### src/rtl/matrix_mult_engine_if.sv
// Configuration, operand-stream and result-stream handshake bundle for matrix_mult_engine.
interface matrix_mult_engine_if #(
  parameter int unsigned DATA_W = 32,
  parameter int unsigned DIM_W  = 4,
  parameter int unsigned ACC_W  = 66
);
  logic              cfg_valid;
  logic              cfg_ready;
  logic [DIM_W-1:0]  R1;
  logic [DIM_W-1:0]  C1;
  logic [DIM_W-1:0]  R2;
  logic [DIM_W-1:0]  C2;
  logic              in_valid;
  logic              in_ready;
  logic [DATA_W-1:0] in_data;
  logic              out_valid;
  logic              out_ready;
  logic [ACC_W-1:0]  out_data;
  logic              out_last;
  logic              busy;
  logic              cfg_err;

  modport master (
    output cfg_valid, R1, C1, R2, C2, in_valid, in_data, out_ready,
    input  cfg_ready, in_ready, out_valid, out_data, out_last, busy, cfg_err
  );

  modport slave (
    input  cfg_valid, R1, C1, R2, C2, in_valid, in_data, out_ready,
    output cfg_ready, in_ready, out_valid, out_data, out_last, busy, cfg_err
  );
endinterface

### src/rtl/matrix_mult_engine.sv
// Runtime-sized sequential C = A x B, one MAC per cycle, valid/ready in and out.
// Define MATRIX_SIGNED_EN for two's-complement operands/results (default: unsigned).
module matrix_mult_engine #(
  parameter int unsigned DATA_W  = 32,
  parameter int unsigned MAX_DIM = 4,
  parameter int unsigned DIM_W   = 4,
  parameter int unsigned ACC_W   = 2*DATA_W + $clog2(MAX_DIM)
) (
  input logic CLK,
  input logic RST,
  matrix_mult_engine_if.slave bus
);
  localparam int unsigned IDX_W  = $clog2(MAX_DIM);
  localparam int unsigned PROD_W = 2*DATA_W;
  localparam int unsigned EXT_W  = ACC_W - PROD_W;

  typedef enum logic [1:0] {S_IDLE, S_LOAD_A, S_LOAD_B, S_COMPUTE} state_t;

  state_t            state_q, state_d;
  logic [DATA_W-1:0] a_mem [MAX_DIM][MAX_DIM];
  logic [DATA_W-1:0] b_mem [MAX_DIM][MAX_DIM];
  logic [IDX_W-1:0]  r1_m1, c1_m1, c2_m1;
  logic [IDX_W-1:0]  row_q, col_q, i_q, j_q, k_q;
  logic [ACC_W-1:0]  acc_q, acc_sum, out_data_q;
  logic              mac_done_q;
  logic              cfg_ready_q, in_ready_q, out_valid_q, out_last_q, busy_q, cfg_err_q;

  logic cfg_fire, cfg_ok, in_fire, out_fire, out_free;
  logic load_last_a, load_last_b, load_row_end, mac_en, res_load, final_elem;
  logic [IDX_W-1:0]  load_cols_m1;
  logic [DATA_W-1:0] a_el, b_el;
  logic [PROD_W-1:0] a_ext, b_ext, prod_full;
  logic [ACC_W-1:0]  prod_ext;

  function automatic logic dim_ok(input logic [DIM_W-1:0] d);
    return (d != '0) && (d <= DIM_W'(MAX_DIM));
  endfunction

  assign bus.cfg_ready = cfg_ready_q;
  assign bus.in_ready  = in_ready_q;
  assign bus.out_valid = out_valid_q;
  assign bus.out_last  = out_last_q;
  assign bus.out_data  = out_data_q;
  assign bus.busy      = busy_q;
  assign bus.cfg_err   = cfg_err_q;

  // Handshakes and loop-boundary decode
  assign cfg_fire     = bus.cfg_valid && cfg_ready_q;
  assign cfg_ok       = dim_ok(bus.R1) && dim_ok(bus.C1) && dim_ok(bus.R2) &&
                        dim_ok(bus.C2) && (bus.C1 == bus.R2);
  assign in_fire      = bus.in_valid && in_ready_q;
  assign out_fire     = out_valid_q && bus.out_ready;
  assign out_free     = !out_valid_q || bus.out_ready;
  assign load_cols_m1 = (state_q == S_LOAD_A) ? c1_m1 : c2_m1;
  assign load_row_end = (col_q == load_cols_m1);
  assign load_last_a  = in_fire && (state_q == S_LOAD_A) && (row_q == r1_m1) && (col_q == c1_m1);
  assign load_last_b  = in_fire && (state_q == S_LOAD_B) && (row_q == c1_m1) && (col_q == c2_m1);
  assign final_elem   = (i_q == r1_m1) && (j_q == c2_m1);
  // The closing MAC of an element only fires when the output register can take it
  assign mac_en       = (state_q == S_COMPUTE) && !mac_done_q && ((k_q != c1_m1) || out_free);
  assign res_load     = mac_en && (k_q == c1_m1);

  assign a_el = a_mem[i_q][k_q];
  assign b_el = b_mem[k_q][j_q];
`ifdef MATRIX_SIGNED_EN
  assign a_ext    = {{DATA_W{a_el[DATA_W-1]}}, a_el};
  assign b_ext    = {{DATA_W{b_el[DATA_W-1]}}, b_el};
  assign prod_ext = {{EXT_W{prod_full[PROD_W-1]}}, prod_full};
`else
  assign a_ext    = {{DATA_W{1'b0}}, a_el};
  assign b_ext    = {{DATA_W{1'b0}}, b_el};
  assign prod_ext = {{EXT_W{1'b0}}, prod_full};
`endif
  assign prod_full = a_ext * b_ext;
  assign acc_sum   = ((k_q == '0) ? '0 : acc_q) + prod_ext;

  always_ff @(posedge CLK or posedge RST) begin
    if (RST) state_q <= S_IDLE;
    else     state_q <= state_d;
  end

  always_comb begin
    state_d = state_q;
    case (state_q)
      S_IDLE:    if (cfg_fire && cfg_ok)       state_d = S_LOAD_A;
      S_LOAD_A:  if (load_last_a)              state_d = S_LOAD_B;
      S_LOAD_B:  if (load_last_b)              state_d = S_COMPUTE;
      S_COMPUTE: if (out_fire && out_last_q)   state_d = S_IDLE;
      default:                                 state_d = S_IDLE;
    endcase
  end

  // Operand storage; contents are don't-care after reset
  always_ff @(posedge CLK) begin
    if (in_fire) begin
      if (state_q == S_LOAD_A) a_mem[row_q][col_q] <= bus.in_data;
      else                     b_mem[row_q][col_q] <= bus.in_data;
    end
  end

  always_ff @(posedge CLK or posedge RST) begin
    if (RST) begin
      cfg_ready_q <= 1'b1;
      in_ready_q  <= 1'b0;
      busy_q      <= 1'b0;
      cfg_err_q   <= 1'b0;
      out_valid_q <= 1'b0;
      out_last_q  <= 1'b0;
      out_data_q  <= '0;
      r1_m1       <= '0;
      c1_m1       <= '0;
      c2_m1       <= '0;
      row_q       <= '0;
      col_q       <= '0;
      i_q         <= '0;
      j_q         <= '0;
      k_q         <= '0;
      acc_q       <= '0;
      mac_done_q  <= 1'b0;
    end else begin
      cfg_ready_q <= (state_d == S_IDLE);
      in_ready_q  <= (state_d == S_LOAD_A) || (state_d == S_LOAD_B);
      busy_q      <= (state_d != S_IDLE);
      cfg_err_q   <= cfg_fire && !cfg_ok;

      if (cfg_fire && cfg_ok) begin
        r1_m1 <= IDX_W'(bus.R1 - DIM_W'(1));
        c1_m1 <= IDX_W'(bus.C1 - DIM_W'(1));
        c2_m1 <= IDX_W'(bus.C2 - DIM_W'(1));
        row_q <= '0;
        col_q <= '0;
      end

      if (load_last_a || load_last_b) begin
        row_q <= '0;
        col_q <= '0;
      end else if (in_fire) begin
        if (load_row_end) begin
          col_q <= '0;
          row_q <= row_q + IDX_W'(1);
        end else begin
          col_q <= col_q + IDX_W'(1);
        end
      end

      if (load_last_b) begin
        i_q        <= '0;
        j_q        <= '0;
        k_q        <= '0;
        mac_done_q <= 1'b0;
      end else if (mac_en) begin
        acc_q <= acc_sum;
        if (k_q == c1_m1) begin
          k_q <= '0;
          if (final_elem) begin
            mac_done_q <= 1'b1;
          end else if (j_q == c2_m1) begin
            j_q <= '0;
            i_q <= i_q + IDX_W'(1);
          end else begin
            j_q <= j_q + IDX_W'(1);
          end
        end else begin
          k_q <= k_q + IDX_W'(1);
        end
      end

      // Single output register: loads only when empty or being drained
      if (res_load) begin
        out_data_q  <= acc_sum;
        out_valid_q <= 1'b1;
        out_last_q  <= final_elem;
      end else if (out_fire) begin
        out_valid_q <= 1'b0;
        out_last_q  <= 1'b0;
      end
    end
  end
endmodule

### src/flat_wrapper.sv
// flat-port wrapper written by rule: the top's interface ports become plain ports
module matrix_mult_engine_flat 
#(
  parameter int unsigned DATA_W  = 32,
  parameter int unsigned MAX_DIM = 4,
  parameter int unsigned DIM_W   = 4,
  parameter int unsigned ACC_W   = 2*DATA_W + $clog2(MAX_DIM)
)
  (CLK, RST, bus_cfg_valid, bus_R1, bus_C1, bus_R2, bus_C2, bus_in_valid, bus_in_data, bus_out_ready, bus_cfg_ready, bus_in_ready, bus_out_valid, bus_out_data, bus_out_last, bus_busy, bus_cfg_err);
  matrix_mult_engine_if #(.DATA_W(DATA_W), .DIM_W(DIM_W), .ACC_W(ACC_W)) bus_i ();
  input logic CLK;
  input logic RST;
  input wire logic [$bits(bus_i.cfg_valid)-1:0] bus_cfg_valid;
  input wire logic [$bits(bus_i.R1)-1:0] bus_R1;
  input wire logic [$bits(bus_i.C1)-1:0] bus_C1;
  input wire logic [$bits(bus_i.R2)-1:0] bus_R2;
  input wire logic [$bits(bus_i.C2)-1:0] bus_C2;
  input wire logic [$bits(bus_i.in_valid)-1:0] bus_in_valid;
  input wire logic [$bits(bus_i.in_data)-1:0] bus_in_data;
  input wire logic [$bits(bus_i.out_ready)-1:0] bus_out_ready;
  output wire logic [$bits(bus_i.cfg_ready)-1:0] bus_cfg_ready;
  output wire logic [$bits(bus_i.in_ready)-1:0] bus_in_ready;
  output wire logic [$bits(bus_i.out_valid)-1:0] bus_out_valid;
  output wire logic [$bits(bus_i.out_data)-1:0] bus_out_data;
  output wire logic [$bits(bus_i.out_last)-1:0] bus_out_last;
  output wire logic [$bits(bus_i.busy)-1:0] bus_busy;
  output wire logic [$bits(bus_i.cfg_err)-1:0] bus_cfg_err;
  assign bus_i.cfg_valid = bus_cfg_valid;
  assign bus_i.R1 = bus_R1;
  assign bus_i.C1 = bus_C1;
  assign bus_i.R2 = bus_R2;
  assign bus_i.C2 = bus_C2;
  assign bus_i.in_valid = bus_in_valid;
  assign bus_i.in_data = bus_in_data;
  assign bus_i.out_ready = bus_out_ready;
  assign bus_cfg_ready = bus_i.cfg_ready;
  assign bus_in_ready = bus_i.in_ready;
  assign bus_out_valid = bus_i.out_valid;
  assign bus_out_data = bus_i.out_data;
  assign bus_out_last = bus_i.out_last;
  assign bus_busy = bus_i.busy;
  assign bus_cfg_err = bus_i.cfg_err;
  matrix_mult_engine #(.DATA_W(DATA_W), .MAX_DIM(MAX_DIM), .DIM_W(DIM_W), .ACC_W(ACC_W)) u_core (.CLK(CLK), .RST(RST), .bus(bus_i));
endmodule
### config.mk
export PLATFORM = ihp-sg13g2
export DESIGN_NAME = matrix_mult_engine_flat
export DESIGN_NICKNAME = d
export VERILOG_FILES = /design/src/rtl/matrix_mult_engine_if.sv /design/src/rtl/matrix_mult_engine.sv /design/src/flat_wrapper.sv
export SDC_FILE = /design/constraint.sdc
export NUM_CORES = 2
export LEC_CHECK = 0
export ABC_AREA = 1
export BUFFER_PORTS_ARGS = -buffer_cell sg13g2_buf_2
export CAP_MARGIN = 20
export CELL_PAD_IN_SITES_DETAIL_PLACEMENT = 1
export CELL_PAD_IN_SITES_GLOBAL_PLACEMENT = 1
export CORE_ASPECT_RATIO = 1.25
export CORE_UTILIZATION = 50
export DETAILED_ROUTE_END_ITERATION = 10
export PLACE_DENSITY_LB_ADDON = 0.1
export SYNTH_ARGS = -nofsm -noshare
export SYNTH_HDL_FRONTEND = slang
export SYNTH_SLANG_ARGS = --single-unit
### constraint.sdc
create_clock -name CLK -period 15.7 [get_ports CLK]
set_clock_uncertainty 0.15 [all_clocks]
set_input_delay 4.71 -clock CLK [delete_from_list [all_inputs] [get_ports CLK]]
set_output_delay 4.71 -clock CLK [all_outputs]
set_load 0.05 [all_outputs]
==> flow_summary.yaml <==
status:
  outcome: "finished with violations"
  violations: "fanout limit"
synth:
  synth.distinct_cells: 40
  synth-seq-cells: 1181
  syn_inst: 13040
  yosysWarnings: 1
  ys.flop_type: "dfrbpq_1"
  avgSynthCellArea_um2: 13.39
  seq_area_frac_synth: 0.3315
  netlist_area_um2: 174600
power:
  peakVddDrop_v: 0.002336
  p_leak_nw: 9376
  powerDensity_nw_per_um2: 38.71
  total_power_mw: 7.237
worst_setup_path:
  crit_slowest_cell: "dfrbpq_1"
  critPathMaxFanout: 8
  critPathMaxStageDelay_ps: 370
  cpMostUsedCell: "nand2_2"
  crit_path_start_kind: "flop"
  end_kind: "flop"
  arrival_ps: 8500
  crit_required_ps: 15880
  path_class: "flop to flop"
floorplan:
  die_h_um: 695.6
  core_um2: 347300
  std_cell_rows: 174
  die_w_um: 563.5
  start_util: 0.5026
  taps: 0
  dieArea_um2: 391900
  ios: 125
cts:
  htree_levels: 5
  cts_resized: 0
  cts_sinks: 1181
  post-cts-setup-buffers: 0
  cts-buffers-inserted: 197
  cts_root_buf: "buf_16"
  cts_tree: "built"
  clock_latency_ps: 460
  cts_hold_buf: 0
  cts.clk_slew.worst_paths_ps: 30
  clockBufferDepth: 4
timing:
  hold_viol_final: 0
  period_minus_slack_ps: 8319
  tightest_slew_ps: 1104
  timing.fmax_ghz: 0.1202
  setup_tns_ps: 0
  drv_fanout: 2
  rsz0062_at_grt: "false"
  relSlewSlack: 0.5597
  setup_viol: 0
  finalMaxSlewViolations: 0
  min_period_over_period: 0.5299
  fin_ws_ps: 7381
global_route:
  overflow: 0
  grt_antenna_before_repair: 3
  grt_pass1_vias: 88720
  grt_usage: 0.1395
  grt_pass1_wl_um: 653000
  grt_start_max_net_pins: 17
place:
  dp_slack_ps: 7396
  dp_hpwl_um: 359400
  gp_congestion: 0.4789
  portBuffers: 124
drt:
  first_pass_iters: 5
  wl_metal2_um: 242600
  ant_nets: 0
  wl_um: 435900
  metal3WireLength_um: 173500
  drc: 0
  drt_iter0_drc: 4805
  wl_per_cell_um: 30.06
  wl_metal4_um: 19410
  vias_per_cell: 6.057
  vias: 87830
layout:
  synthToLayoutAreaGrowth_pct: 7.097
  postLayoutCoreUtil: 0.5383
  drive_gt1_frac: 0.04586
  nets: 14540
run:
  drv_cap: 0
hold_path:
  min-delay-path-class: "flop to flop"
-- worst paths after layout --
path | slack, ps | from | cells past startpoint | end
worst max-delay path | 7380 | u_core.i_q[0]$_DFFE_PP0P_ | 78 | u_core.acc_q[62]$_DFFE_PP0P_
max in group asynchronous | 8840 | RST | 8 | u_core.bus.out_data[12]$_DFFE_PP0P_
worst min-delay path | 130 | u_core.a_mem[0][38]$_DFFE_PP_ | 2 | u_core.a_mem[0][38]$_DFFE_PP_
worst min register to register | 130 | u_core.a_mem[0][38]$_DFFE_PP_ | 2 | u_core.a_mem[0][38]$_DFFE_PP_
min in group asynchronous | 4860 | RST | 2 | u_core.i_q[1]$_DFFE_PP0P_
worst max register to register | 7380 | u_core.i_q[0]$_DFFE_PP0P_ | 78 | u_core.acc_q[62]$_DFFE_PP0P_
-- critical path: cells and delay by family, from the launching register on --
family / cells / cell delay, ps
AOI/OAI and AO/OA: 2 / 190
and+or+nand+nor: 64 / 5110
xor gates and xnor gates: 5 / 780
DFF: 1 / 370
buffers and inverters: 7 / 1560
-- cells by family (layout without fill, tap and decap cells) --
kind of cell	Yosys count	in the layout	share of synthesized area
AND/OR/NAND/NOR	5587	5587	0.2548
other	1	1025	0.00004158
flip-flops	1181	1181	0.3315
buffers and inverters	1599	2038	0.09727
XOR/XNOR	1944	1944	0.1617
AO/OA/AOI/OAI	2661	2661	0.1480
multiplexers	65	65	0.006757
-- placed cells by master (no fill, tap or decap), drive strengths merged, types with 28 or more instances in the layout --
master / netlist / routed
nor2: 1237 / 1237
tiehi: 1 / 1024
a21o: 309 / 309
nand3: 386 / 386
dfrbpq: 1181 / 1181
and2: 290 / 290
nand3b: 28 / 28
a21oi: 745 / 745
xnor2: 710 / 710
a22oi: 276 / 276
mux2: 65 / 65
buf: 896 / 1333
inv: 703 / 705
xor2: 1234 / 1234
nor2b: 284 / 284
nand2: 2803 / 2803
o21ai: 1325 / 1325
nand2b: 517 / 517
-- per-layer routing --
metal	share of wire	global-route usage
Metal2	0.56	0.3633
Metal3	0.40	0.2026
Metal4	0.045	0.007456
Metal5	0.00083	0
-- cells in the mapped netlist, types with 3 or more instances --
library cell | number | share of area
mux2_1 | 65 | 0.0068
nor4_1 | 8 | 0.00050
nand3b_1 | 28 | 0.0020
buf_16 | 81 | 0.021
nand3_1 | 386 | 0.020
nand4_1 | 5 | 0.00031
a21oi_2 | 9 | 0.00075
a221oi_1 | 6 | 0.00050
nor2b_2 | 8 | 0.00058
and2_1 | 287 | 0.015
and3_1 | 3 | 0.00022
nor2_1 | 1192 | 0.050
nand2_1 | 2613 | 0.11
inv_2 | 37 | 0.0015
nand2b_1 | 504 | 0.026
inv_4 | 16 | 0.0010
nand2b_2 | 13 | 0.0011
or2_1 | 6 | 0.00031
buf_4 | 77 | 0.0064
inv_8 | 4 | 0.00042
buf_1 | 484 | 0.020
xor2_1 | 1234 | 0.10
nor2_2 | 45 | 0.0028
inv_1 | 645 | 0.020
buf_8 | 159 | 0.021
buf_2 | 95 | 0.0049
o21ai_1 | 1325 | 0.069
or2_2 | 4 | 0.00025
xnor2_1 | 710 | 0.059
a22oi_1 | 276 | 0.017
nand2_2 | 190 | 0.012
nor3_1 | 15 | 0.00078
a21o_1 | 309 | 0.022
dfrbpq_1 | 1181 | 0.33
a21oi_1 | 736 | 0.038
nor2b_1 | 276 | 0.014
and2_2 | 3 | 0.00019
-- power breakdown --
part / internal, mW / switching (mW)
clock: 1.94 / 0.995
combinational: 0.0531 / 0.165
sequential: 4.08 / 0.00205
total: 6.07 / 1.16
-- stage by stage --
| step | hold WS (ps) | instances | area, um2 |
|---|---|---|---|
| global placement | 124.5 | 14290 | 177400 |
| CTS | 136.7 | 14500 | 186900 |
| global route | 146.3 | 14500 | 186900 |
| finish | 132.3 | 14500 | 186900 |
| detailed placement | 128.7 | 14290 | 177400 |
| floorplan | 115.7 | 14060 | 182000 |
-- layout make-up --
type                       count  area [um2]
tie                         1024        7432
clock buffer                 209        9480
timing repair buffer        1124        8383
inverter                     703        4061
multi-input combinational  10260       99710
fill                       25170      160300
clock inverter                 2       12.70
antenna                        1       5.443
sequential                  1181       57860
-- sequential cells by signal, summed over array words and instances, names as in the netlist, 66 cells and up --
name                 cells
u_core.b_mem           512
u_core.bus.out_data     66
u_core.acc_q            66
u_core.a_mem           512
Power figures use the tool's default switching activity.
